**src/rtl/stepdown_pwm_pkg.sv**
```systemverilog
// Shared state encoding, default widths and gate-command decode for stepdown_pwm_ctrl.
package stepdown_pwm_pkg;
  localparam int CNT_W_DEF = 8;
  localparam int DT_W_DEF  = 4;
  localparam int BLANK_DEF = 3;

  typedef enum logic [2:0] {IDLE, DT_LH, HS_ON, DT_HL, LS_ON, FAULT} pwm_state_e;

  typedef struct packed {
    logic hs;
    logic ls;
    logic fault;
  } gate_cmd_t;

  localparam gate_cmd_t CMD_IDLE = '{hs: 1'b0, ls: 1'b0, fault: 1'b0};

  // Gate commands are pure state decodes, so hs and ls can never be set together.
  function automatic gate_cmd_t cmd_of(pwm_state_e s);
    gate_cmd_t c;
    c.hs    = (s == HS_ON);
    c.ls    = (s == LS_ON);
    c.fault = (s == FAULT);
    return c;
  endfunction
endpackage

```
**src/rtl/stepdown_sync2.sv**
```systemverilog
// Two-flop synchronizer for asynchronous comparator inputs.
module stepdown_sync2 (
  input  logic clk,
  input  logic rst_n,
  input  logic i_d,
  output logic o_q
);
  logic r_meta, r_sync;

  always_ff @(posedge clk or negedge rst_n) begin
    if (!rst_n) begin
      r_meta <= 1'b0;
      r_sync <= 1'b0;
    end else begin
      r_meta <= i_d;
      r_sync <= r_meta;
    end
  end

  assign o_q = r_sync;
endmodule

```
**src/rtl/stepdown_pwm_ctrl.sv**
```systemverilog
// Stepdown PWM command source: dead-time HS/LS commands with cycle-by-cycle OC limit.
// Define STEPDOWN_OC_LATCH_EN to latch overcurrent into FAULT until en drops.
module stepdown_pwm_ctrl
  import stepdown_pwm_pkg::*;
#(
  parameter int CNT_W = CNT_W_DEF,
  parameter int DT_W  = DT_W_DEF,
  parameter int BLANK = BLANK_DEF
) (
  input  logic             clk,
  input  logic             rst_n,
  input  logic             CELV,
  input  logic             CELG,
  input  logic             SUB,
  input  logic             en,
  input  logic [CNT_W-1:0] period,
  input  logic [CNT_W-1:0] duty,
  input  logic [DT_W-1:0]  dead_time,
  input  logic             load,
  input  logic             oc_i,
  output logic             hs_o,
  output logic             ls_o,
  output logic             cycle_start_o,
  output logic             fault_o
);
  localparam int BW = (BLANK > 0) ? $clog2(BLANK + 1) : 1;
  localparam logic [BW-1:0] BLANK_V = BW'(BLANK);
`ifdef STEPDOWN_OC_LATCH_EN
  localparam bit OC_LATCH = 1'b1;
`else
  localparam bit OC_LATCH = 1'b0;
`endif

  pwm_state_e       r_state, w_nxt;
  gate_cmd_t        r_cmd;
  logic             r_cs, r_lock, r_load_pend, r_en_d;
  logic [CNT_W-1:0] r_cnt, r_per_sh, r_duty_sh;
  logic [DT_W-1:0]  r_dt_sh, r_dcnt;
  logic [BW-1:0]    r_bcnt;

  logic             w_oc_sync, w_en_rise, w_eoc, w_upd, w_req, w_lock, w_dt0, w_oc_qual;
  logic [CNT_W-1:0] w_per, w_duty;
  logic [DT_W-1:0]  w_dt;
  logic [CNT_W:0]   w_per_p1, w_duty_eff;
  logic             w_unused;

  assign w_unused = ^{CELV, CELG, SUB, r_cmd.fault};

  stepdown_sync2 u_oc_sync (.clk(clk), .rst_n(rst_n), .i_d(oc_i), .o_q(w_oc_sync));

  // On the enable edge the shadow is being loaded this clock, so act on the incoming values.
  assign w_en_rise  = en & ~r_en_d;
  assign w_per      = w_en_rise ? period    : r_per_sh;
  assign w_duty     = w_en_rise ? duty      : r_duty_sh;
  assign w_dt       = w_en_rise ? dead_time : r_dt_sh;
  assign w_eoc      = (r_cnt == w_per);
  assign w_upd      = w_en_rise | (en & w_eoc & r_load_pend);

  assign w_per_p1   = {1'b0, w_per} + (CNT_W + 1)'(1);
  assign w_duty_eff = ({1'b0, w_duty} > w_per_p1) ? w_per_p1 : {1'b0, w_duty};
  assign w_req      = ({1'b0, r_cnt} < w_duty_eff);
  assign w_dt0      = (w_dt == '0);
  // HS lockout after it turns off; released as the counter wraps to 0.
  assign w_lock     = r_lock & (r_cnt != '0);
  assign w_oc_qual  = w_oc_sync & (r_state == HS_ON) & (r_bcnt == '0);

  always_comb begin
    w_nxt = r_state;
    if (!en) begin
      w_nxt = IDLE;
    end else begin
      case (r_state)
        IDLE:    w_nxt = w_req ? (w_dt0 ? HS_ON : DT_LH) : (w_dt0 ? LS_ON : DT_HL);
        LS_ON:   if (w_req && !w_lock) w_nxt = w_dt0 ? HS_ON : DT_LH;
        DT_LH:   if (!w_req) w_nxt = LS_ON;
                 else if (r_dcnt == '0) w_nxt = HS_ON;
        HS_ON:   if (w_oc_qual && OC_LATCH) w_nxt = FAULT;
                 else if (w_oc_qual || !w_req) w_nxt = w_dt0 ? LS_ON : DT_HL;
        DT_HL:   if (r_dcnt == '0) w_nxt = LS_ON;
        FAULT:   w_nxt = FAULT;
        default: w_nxt = IDLE;
      endcase
    end
  end

  always_ff @(posedge clk or negedge rst_n) begin
    if (!rst_n) begin
      r_state     <= IDLE;
      r_cmd       <= CMD_IDLE;
      r_cs        <= 1'b0;
      r_cnt       <= '0;
      r_dcnt      <= '0;
      r_bcnt      <= '0;
      r_lock      <= 1'b0;
      r_per_sh    <= '0;
      r_duty_sh   <= '0;
      r_dt_sh     <= '0;
      r_load_pend <= 1'b0;
      r_en_d      <= 1'b0;
    end else begin
      r_en_d      <= en;
      r_load_pend <= load | (r_load_pend & ~w_upd);
      if (w_upd) begin
        r_per_sh  <= period;
        r_duty_sh <= duty;
        r_dt_sh   <= dead_time;
      end
      r_cnt   <= (!en || w_eoc) ? '0 : r_cnt + CNT_W'(1);
      r_cs    <= en && (r_cnt == '0);
      r_state <= w_nxt;
      r_cmd   <= cmd_of(w_nxt);
      // dcnt holds remaining dead clocks minus one, so a DT state lasts dead_time clocks.
      if (w_nxt != r_state && (w_nxt == DT_LH || w_nxt == DT_HL)) r_dcnt <= w_dt - DT_W'(1);
      else if (r_dcnt != '0) r_dcnt <= r_dcnt - DT_W'(1);
      if (w_nxt == HS_ON && r_state != HS_ON) r_bcnt <= BLANK_V;
      else if (r_state == HS_ON && r_bcnt != '0) r_bcnt <= r_bcnt - BW'(1);
      if (!en) r_lock <= 1'b0;
      else if (r_state == HS_ON && w_nxt != HS_ON) r_lock <= 1'b1;
      else if (r_cnt == '0) r_lock <= 1'b0;
    end
  end

  assign hs_o          = r_cmd.hs;
  assign ls_o          = r_cmd.ls;
  assign cycle_start_o = r_cs;
`ifdef STEPDOWN_OC_LATCH_EN
  assign fault_o       = r_cmd.fault;
`else
  assign fault_o       = 1'b0;
`endif
endmodule

```
**config.mk**
```make
export PLATFORM = ihp-sg13g2
export DESIGN_NAME = stepdown_pwm_ctrl
export DESIGN_NICKNAME = d
export VERILOG_FILES = /design/src/rtl/stepdown_pwm_pkg.sv /design/src/rtl/stepdown_sync2.sv /design/src/rtl/stepdown_pwm_ctrl.sv
export SDC_FILE = /design/constraint.sdc
export NUM_CORES = 1
export LEC_CHECK = 0
export BUFFER_PORTS_ARGS = -buffer_cell sg13g2_buf_2
export CORE_MARGIN = 30
export CORE_UTILIZATION = 35
export DETAILED_ROUTE_END_ITERATION = 12
export PLACE_DENSITY = 0.56
export SLEW_MARGIN = 0
export SYNTH_ARGS = -nofsm -noshare
export SYNTH_HDL_FRONTEND = slang
export SYNTH_SLANG_ARGS = --single-unit
```
**constraint.sdc**
```tcl
create_clock -name clk -period 2.5 [get_ports clk]
set_input_delay 0.25 -clock clk [delete_from_list [all_inputs] [get_ports clk]]
set_output_delay 0.25 -clock clk [all_outputs]
set_load 0.03 [all_outputs]
```
==> flow_summary.toml, run 1 <==
[clocking]
htreeDepth = 3
cts.sink_count = 45
clk_pin_slew_ps = 50
hold_buffers = 0
clockRootBuffer = "buf_4"
clock_latency_ps = 240
cts_buffer_depth = 2
cts_tree = "built"
tritoncts.num_buffers = 9

[power]
p_seq_frac = 0.514
p_per_area_nw_per_um2 = 306.1
p_switching_uw = 667.2
p_comb_frac = 0.348
power_leakage_uw = 0.7158
swShare = 0.2884
p_int_uw = 1646
ir_drop_v = 0.009471
p_clk_frac = 0.137

[floorplanning]
core_um2 = 18620
die_h_um = 197.3
start_util = 0.3543
ios = 32
rows = 36
die_w_um = 197.3
tapCellCount = 0
die-area_um2 = 38920

[place]
dpl.hpwl_um = 10550
portBuffers = 27
place_area_um2 = 7178
dp_slack_ps = -155.3
gp_congestion = 0.4956

[timing]
setup_viol = 0
clock_skew_ps = 11.84
slew_viol_final = 0
worstMarginPinSlew_ps = 418.8
min_period_ps = 2474
drv_fanout = 0
setup_ws_ps = 25.87
relSlewSlack = 0.8330
tns_ps = 0
fin_crit_sh = 0.9897
hold_viol = 0
max_freq_mhz = 404.2
rsz0062_at_grt = "yes"
whs_ps = 104.5

[yosys]
synth.avg_cell_area_um2 = 14.21
synth_cell_types = 34
syn-num-nets = 492
syn-cell-area_um2 = 6595
synthCells = 464
synth_ff_type = "dfrbpq_1"
ys_ff_latch = 45
yosysWarningCount = 1
ys_seq_area_frac = 0.3343

[drt]
metal2_length_um = 6982
ant_nets = 0
wl_metal3_um = 6066
postRouteWirelength_um = 13500
drt_iter0_drc = 215
drt_pass1_iterations = 4
wl_metal4_um = 449
vias_per_cell = 6.066
wl_per_cell_um = 23.31
dr_total_vias = 3512
drc = 0

[global_routing]
grt_max_degree = 9
grt_pass1_vias = 3553
grt_pass1_wl_um = 21020
grt_use_total = 0.04578
antenna_found_initial = 0
grt-ovfl-total = 0

[critical_path]
critPathLaunchType = "flop"
endpoint_kind = "flop"
rrSetupSlack_ps = 30
cp-startpoint = "r_en_d"
reg2regPathDepth = 16
worstPathMaxFanout = 4
critical_path_class = "flop to flop"
timing.rr.start = "r_en_d"
cp.required_ps = 2620
arrival_ps = 2590

[status]
status = "complete, no violations"

[cells_and_area]
drive_gt1_frac = 0.1313
num-nets-final = 606
final_cell_area_um2 = 7559
num_antenna_cells = 0
mostFrequentLayoutCells = "buf_1, buf_2, dfrbpq_1, o21ai_1, mux2_1"
final_common_cell = "buf_1"
num-fill-cells = 1232
syn_to_final_growth_pct = 14.61

[hold_path]
hp-class = "primary input to flop"
min_from = "oc_i"
min_path_cells = 1

[flow_run]
drv_cap = 0
what timing repair did:
action,4_1_cts,5_1_grt
gates resized for setup,2,17
endpoints found under the setup margin,9,12
setup buffers,3,19
pin swaps,1,33
power by group through the flow:
stage	combinational [uW]	sequential (uW)	clock, uW
2_1_floorplan	571	1180	0
3_3_place_gp	736	1200	0
3_5_place_dp	754	1200	0
4_1_cts	763	1190	332
5_1_grt	885	1200	360
6_report	806	1190	318
synthesized netlist by cell type, types with 4 or more instances:
| cell type | n | area (um2) |
|---|---|---|
| buf_1 | 19 | 137.9 |
| xor2_1 | 5 | 72.58 |
| inv_1 | 30 | 163.3 |
| nand2b_1 | 15 | 136.1 |
| xnor2_1 | 16 | 232.2 |
| nor4_1 | 6 | 65.32 |
| buf_8 | 4 | 94.35 |
| a22oi_1 | 9 | 97.64 |
| a21oi_1 | 25 | 226.8 |
| mux2_1 | 42 | 762.0 |
| nand2_1 | 36 | 261.3 |
| nand3_1 | 21 | 190.5 |
| nor2b_1 | 11 | 99.79 |
| nand4_1 | 7 | 76.20 |
| nand3b_1 | 7 | 88.91 |
| or2_1 | 6 | 54.43 |
| nor3_1 | 15 | 136.1 |
| buf_2 | 9 | 81.65 |
| o21ai_1 | 42 | 381.0 |
| and2_1 | 23 | 208.7 |
| a221oi_1 | 14 | 203.2 |
| nor2_1 | 28 | 203.2 |
| a21o_1 | 13 | 165.1 |
| dfrbpq_1 | 45 | 2204 |
sequential cells by signal, summed over array words and instances, names as in the netlist:
signal            cells
r_dt_sh               4
r_duty_sh             8
r_bcnt                2
cycle_start_o         1
u_oc_sync.o_q         1
ls_o                  1
hs_o                  1
r_lock                1
r_state               3
r_dcnt                4
r_en_d                1
r_load_pend           1
r_per_sh              8
u_oc_sync.r_meta      1
r_cnt                 8
worst max-delay path, cell delays in order, from the launching register on:
cell,delay [ps]
dfrbpq_2,220
nand2b_1,130
buf_2,120
mux2_2,160
nand3_1,190
buf_1,120
a22oi_1,130
a221oi_1,160
buf_1,110
buf_1,70
o21ai_1,90
nand3b_1,140
buf_2,110
a221oi_1,140
a21o_1,150
a21o_2,150
mux2_1,170
final timing paths:
path | endpoint
max in group asynchronous | r_duty_sh[1]
min in group asynchronous | r_duty_sh[6]
max | r_dcnt[0]
max reg2reg | r_dcnt[0]
min reg2reg | u_oc_sync.o_q
min | u_oc_sync.r_meta
stage by stage:
step / power (uW) / utilization / std cells
floorplan: 1747 / - / 464
global placement: 1934 / 0.3856 / 546
detailed placement: 1956 / 0.3856 / 546
CTS: 2284 / 0.3949 / 561
global route: 2444 / 0.4060 / 579
finish: 2313 / 0.4060 / 579
per-layer routing:
metal / vias to the layer above / share of wire / GRT usage
Metal5: - / 0 / 0
Metal3: 71 / 0.45 / 0.07654
Metal2: 1569 / 0.52 / 0.1101
Metal4: 0 / 0.033 / 0
Metal1: 1872 / - / -
final cells by class:
type / count / area, um2 / area share
multi-input combinational: 353 / 3865 / 0.5113
clock inverter: 3 / 16.33 / 0.002160
clock buffer: 9 / 130.6 / 0.01728
sequential: 45 / 2206 / 0.2919
inverter: 30 / 163.3 / 0.02160
timing repair buffer: 138 / 1170 / 0.1548
tie: 1 / 7.258 / 0.0009602
cells by family (layout without fill, tap and decap cells):
| group | after synthesis | after routing | synth area share |
|---|---|---|---|
| simple gates | 185 | 185 | 0.2504 |
| compound gates | 103 | 103 | 0.1628 |
| buf+inv | 65 | 180 | 0.08364 |
| flops | 45 | 45 | 0.3343 |
| mux | 44 | 44 | 0.1216 |
| xor+xnor | 21 | 21 | 0.04622 |
| other cells | 1 | 1 | 0.001100 |
Power figures use the tool's default switching activity.
==> inputs of run 2 (changes only) <==
ABC_AREA = 1   (was default)
PLACE_DENSITY = 0.57   (was 0.56)
==> flow_summary.toml, run 2 <==
[status]
status = "complete, but fails checks"
violations = "negative setup slack"

[yosys]
synth.avg_cell_area_um2 = 12.65
ys_seq_area_frac = 0.4209
yosys.area.top_type = "dfrbpq_1"
synth_top_area_share = 0.4209
synth_ff_type = "dfrbpq_1"
ys_ff_latch = 45
synthCells = 414
syn-num-nets = 442
synth.area.top_cells = "dfrbpq_1, nand2_1, o21ai_1, inv_1, nand3_1"
yosysWarningCount = 1
synth_cell_types = 29
synth_most_common_cell = "nand2_1"
yosys-top-cells-count = "nand2_1, inv_1, dfrbpq_1"
syn-cell-area_um2 = 5238

[global_routing]
antenna_found_initial = 0
grt_max_degree = 9
grt-ovfl-total = 0
grt_pass1_vias = 3137
grt_pass1_wl_um = 18240
grt_use_total = 0.04646

[place]
gp_congestion = 0.4870
dpl.hpwl_um = 8558
placed_cells = 525
portBuffers = 27
place_area_um2 = 6214

[cells_and_area]
final_common_cell = "buf_1"
top_regs = "r_cnt (8), r_duty_sh (8), r_per_sh (8)"
drive_gt1_frac = 0.2496
fin_cells = 585
syn_to_final_growth_pct = 34.71
mostFrequentLayoutCells = "buf_1, nand2_1, inv_1, nand2_2, buf_2"
final_cell_area_um2 = 7056
num-nets-final = 612
num_antenna_cells = 0

[critical_path]
timing.rr.start = "r_en_d"
critical_path_class = "flop to flop"
cp.required_ps = 2600
arrival_ps = 2900
r2r_end = "r_dcnt[3]"
critPathMaxStageDelay_ps = 210
endpoint_kind = "flop"
rrSetupSlack_ps = -300
cpMostUsedCell = "nand2_2"
reg2regPathDepth = 38
critPathLaunchType = "flop"
slowest_stage = "dfrbpq_2"
cp-startpoint = "r_en_d"
worstPathMaxFanout = 7

[clocking]
tritoncts.num_buffers = 9
htreeDepth = 3
cts_tree = "built"
clock_latency_ps = 240
hold_buffers = 0
clockRootBuffer = "buf_4"
cts_buffer_depth = 2
clk_pin_slew_ps = 50
cts.sink_count = 45

[timing]
worstMarginPinSlew_ps = 333.0
slew_viol_final = 0
min_period_ps = 2798
clock_skew_ps = 8.090
hold_viol = 0
tns_ps = -2535
fin_crit_sh = 1.119
relSlewSlack = 0.8672
setup_ws_ps = -297.7
max_freq_mhz = 357.4
setup_viol = 11
drv_fanout = 0
rsz0062_at_grt = "yes"

[hold_path]
min_path_cells = 1
min_from = "oc_i"
min_to = "u_oc_sync.r_meta"
hp-class = "primary input to flop"

[drt]
drt_iter0_drc = 90
wl_per_cell_um = 19.34
drc = 0
dr_total_vias = 3165
ant_nets = 0
vias_per_cell = 5.410
drt_pass1_iterations = 4
postRouteWirelength_um = 11320

[power]
swShare = 0.2897
p_seq_frac = 0.508
p_int_uw = 1631
p_clk_frac = 0.132
power_leakage_uw = 0.5090
ir_drop_v = 0.005343
p_comb_frac = 0.360
p_switching_uw = 665.3
p_per_area_nw_per_um2 = 325.5
power_uw = 2297

[floorplanning]
core_um2 = 14750
tapCellCount = 0
die_w_um = 182.3
start_util = 0.3552
rows = 32
ios = 32
die_h_um = 182.3
die-area_um2 = 33250

[flow_run]
drv_cap = 0
==> run 2: cell types whose count changed in the layout (fill, tap and decap cells not counted), sizes merged, moves of 12 or more <==
cell	change
a21oi	-14
nand2	+89
buf	+31
mux2	-42
a221oi	-12
inv	+31
a21o	-13
and2	-20
==> run 2: how the worst max path moves through the flow <==
stage          cells after the start         to
3_3_place_gp                      36  r_dcnt[2]
6_report                          38  r_dcnt[3]
5_1_grt                           39  r_dcnt[2]
4_1_cts                           35  r_dcnt[3]
2_1_floorplan                     28  r_dcnt[2]
3_5_place_dp                      33  r_dcnt[3]
==> run 2: metrics by stage <==
stage / hold slack, ps / utilization / setup WS [ps]
2_1_floorplan: 183.6 / - / -22.92
3_3_place_gp: 186.8 / 0.4209 / -358.8
3_5_place_dp: 189.3 / 0.4214 / -421.3
4_1_cts: 87.94 / 0.4547 / -243.3
5_1_grt: 68.69 / 0.4785 / -563.8
6_report: 102.2 / 0.4785 / -297.7
==> run 2: critical path, delay by kind of cell, from the launching register on <==
kind,cells,cell delay [ps]
and+or+nand+nor,21,1170
AOI/OAI and AO/OA,2,250
buffers and inverters,15,1020
DFF,1,210
==> run 2: layer usage <==
metal | wire length (um) | part of all wire | track usage
Metal5 | 0 | 0 | 0
Metal2 | 5972 | 0.53 | 0.1125
Metal3 | 5022 | 0.44 | 0.07670
Metal4 | 321 | 0.028 | 0.0003972
==> run 2: final cells by class <==
cell class / count / area [um2]
clock buffer: 9 / 130.6
clock inverter: 3 / 16.33
fill: 947 / 7691
inverter: 61 / 375.6
multi-input combinational: 297 / 2789
sequential: 45 / 2206
tie: 1 / 7.258
timing repair buffer: 169 / 1531
==> run 2: repair_timing <==
action,in CTS,in global routing
resized for setup,21,52
endpoints found under the hold margin,0,0
pin swaps,7,27
setup endpoints to repair,10,32
setup buffers,35,22
cloned,0,0
==> run 2: kinds of logic after synthesis <==
| group | Yosys count | share of synthesized area |
|---|---|---|
| AO/OA/AOI/OAI | 60 | 0.1091 |
| XOR/XNOR | 9 | 0.02494 |
| buffers and inverters | 71 | 0.08175 |
| flip-flops | 45 | 0.4209 |
| multiplexers | 2 | 0.006928 |
| other | 1 | 0.001386 |
| AND/OR/NAND/NOR | 226 | 0.3551 |
==> run 2: power by group through the flow <==
stage / sequential [uW] / combinational (uW) / clock [uW]
after floorplan: 1170 / 448 / 0
after global placement: 1180 / 665 / 0
after detailed placement: 1180 / 679 / 0
after CTS: 1160 / 742 / 319
after global routing: 1170 / 929 / 345
final: 1170 / 828 / 303
==> inputs of run 3 (changes only) <==
SETUP_SLACK_MARGIN = 0.2   (was default)
==> flow_summary.toml, run 3 (synthesis results as in run 2) <==
[status]
status = "complete, but fails checks"
violations = "negative setup slack"

[cells_and_area]
num_antenna_cells = 0
top_regs = "r_cnt (8), r_duty_sh (8), r_per_sh (8)"
mostFrequentLayoutCells = "buf_1, nand2_1, inv_1, nand2_2, dfrbpq_1"
syn_to_final_growth_pct = 34.40
drive_gt1_frac = 0.2308
final_common_cell = "buf_1"
num-nets-final = 612

[power]
power_leakage_uw = 0.5116
ir_drop_v = 0.003446
p_per_area_nw_per_um2 = 322.0
p_switching_uw = 647.6
p_int_uw = 1619
p_clk_frac = 0.133
power_uw = 2267
p_seq_frac = 0.514
p_comb_frac = 0.353
swShare = 0.2857

[critical_path]
critPathMaxStageDelay_ps = 210
arrival_ps = 2960
critical_path_class = "flop to flop"
endpoint_kind = "flop"
cp.required_ps = 2620
cpMostUsedCell = "nand2_2"
slowest_stage = "dfrbpq_2"
critPathLaunchType = "flop"
worstPathMaxFanout = 5

[drt]
ant_nets = 0
drt_pass1_iterations = 4
drc = 0
postRouteWirelength_um = 11220
vias_per_cell = 5.318
wl_per_cell_um = 19.18
drt_iter0_drc = 140
dr_total_vias = 3111

[timing]
tns_ps = -5264
worstMarginPinSlew_ps = 321.5
max_freq_mhz = 352.2
rsz0062_at_grt = "yes"
hold_viol = 0
drv_fanout = 0
relSlewSlack = 0.8718
min_period_ps = 2839
setup_viol = 33
fin_crit_sh = 1.136
slew_viol_final = 0
setup_ws_ps = -339.1
clock_skew_ps = 7.971

[floorplanning]
die_w_um = 182.3
core_um2 = 14750
die_h_um = 182.3
tapCellCount = 0
rows = 32
die-area_um2 = 33250
ios = 32
start_util = 0.3552

[place]
dpl.hpwl_um = 8428
portBuffers = 27
gp_congestion = 0.4861

[flow_run]
drv_cap = 0

[hold_path]
hp-class = "primary input to flop"

[global_routing]
use_metal3 = 0.07442
grt-ovfl-total = 0
use_metal4 = 0
grt_pass1_wl_um = 17990
grt_max_degree = 9
grt_util_metal2 = 0.1127
grt_use_total = 0.04576
busiest_layer = "Metal2"
grt_pass1_vias = 3100
antenna_found_initial = 0

[clocking]
hold_buffers = 0
cts.sink_count = 45
clk_pin_slew_ps = 50
cts_buffer_depth = 2
htreeDepth = 3
clock_latency_ps = 230
cts_tree = "built"
clockRootBuffer = "buf_4"
tritoncts.num_buffers = 9
[run 3: cell types whose count changed in the layout (fill, tap and decap cells not counted), moves of 4 or more]
| cell | before | now |
|---|---|---|
| nor3_2 | 3 | 9 |
| buf_1 | 108 | 114 |
| buf_2 | 47 | 43 |
| nor2_1 | 25 | 31 |
| nor2_2 | 10 | 4 |
| nor3_1 | 9 | 3 |
[run 3: final timing paths]
| path | from | endpoint | slack (ps) | depth (start not counted) |
|---|---|---|---|---|
| hold / removal | oc_i | u_oc_sync.r_meta | 100 | 1 |
| hold reg to reg | u_oc_sync.r_meta | u_oc_sync.o_q | 200 | 0 |
| setup / recovery | r_en_d | ls_o | -340 | 33 |
| setup reg to reg | r_en_d | ls_o | -340 | 33 |
| max in group asynchronous | rst_n | r_per_sh[3] | 1700 | 3 |
| min in group asynchronous | rst_n | hs_o | 240 | 1 |
[run 3: routing by layer]
layer | routed length (um) | vias up
Metal1 | - | 1699
Metal2 | 6014 | 1365
Metal3 | 4948 | 47
Metal4 | 256 | 0
Metal5 | 0 | -
[run 3: final cells by class]
class                           instances  area, um2
Fill cell                             937       7708
Multi-Input combinational cell        297       2792
Sequential cell                        45       2206
Timing Repair Buffer                  169       1513
Inverter                               61      373.8
Clock buffer                            9      130.6
Clock inverter                          3      16.33
Tie cell                                1      7.258
[run 3: metrics by stage]
stage               cell area (um2)    util  setup WS (ps)  std cells  hold WS, ps
detailed placement             6167  0.4182         -394.0        524        190.2
global route                   7040  0.4774         -627.4        585        71.64
floorplan                      5284       -         -22.92        414        183.6
CTS                            6704  0.4546         -196.0        565        86.00
finish                         7040  0.4774         -339.1        585        104.5
global placement               6167  0.4182         -286.3        524        185.7
[run 3: power by group through the flow]
stage / sequential [uW] / clock (uW) / combinational, uW
global placement: 1180 / 0 / 653
detailed placement: 1180 / 0 / 663
CTS: 1160 / 318 / 739
global route: 1170 / 345 / 901
finish: 1170 / 301 / 801
floorplan: 1170 / 0 / 448
[run 3: repair_timing]
item	in CTS	in global routing
setup buffers	29	20
gates resized for setup	35	38
pin swaps	3	9
setup endpoints to repair	12	41
[run 3: worst max-delay path: cells and delay by family (launching register included)]
family | cells | cell delay [ps]
xor gates and xnor gates | 1 | 150
DFF | 1 | 210
and+or+nand+nor | 17 | 1140
buffers and inverters | 13 | 1040
AOI/OAI and AO/OA | 2 | 200
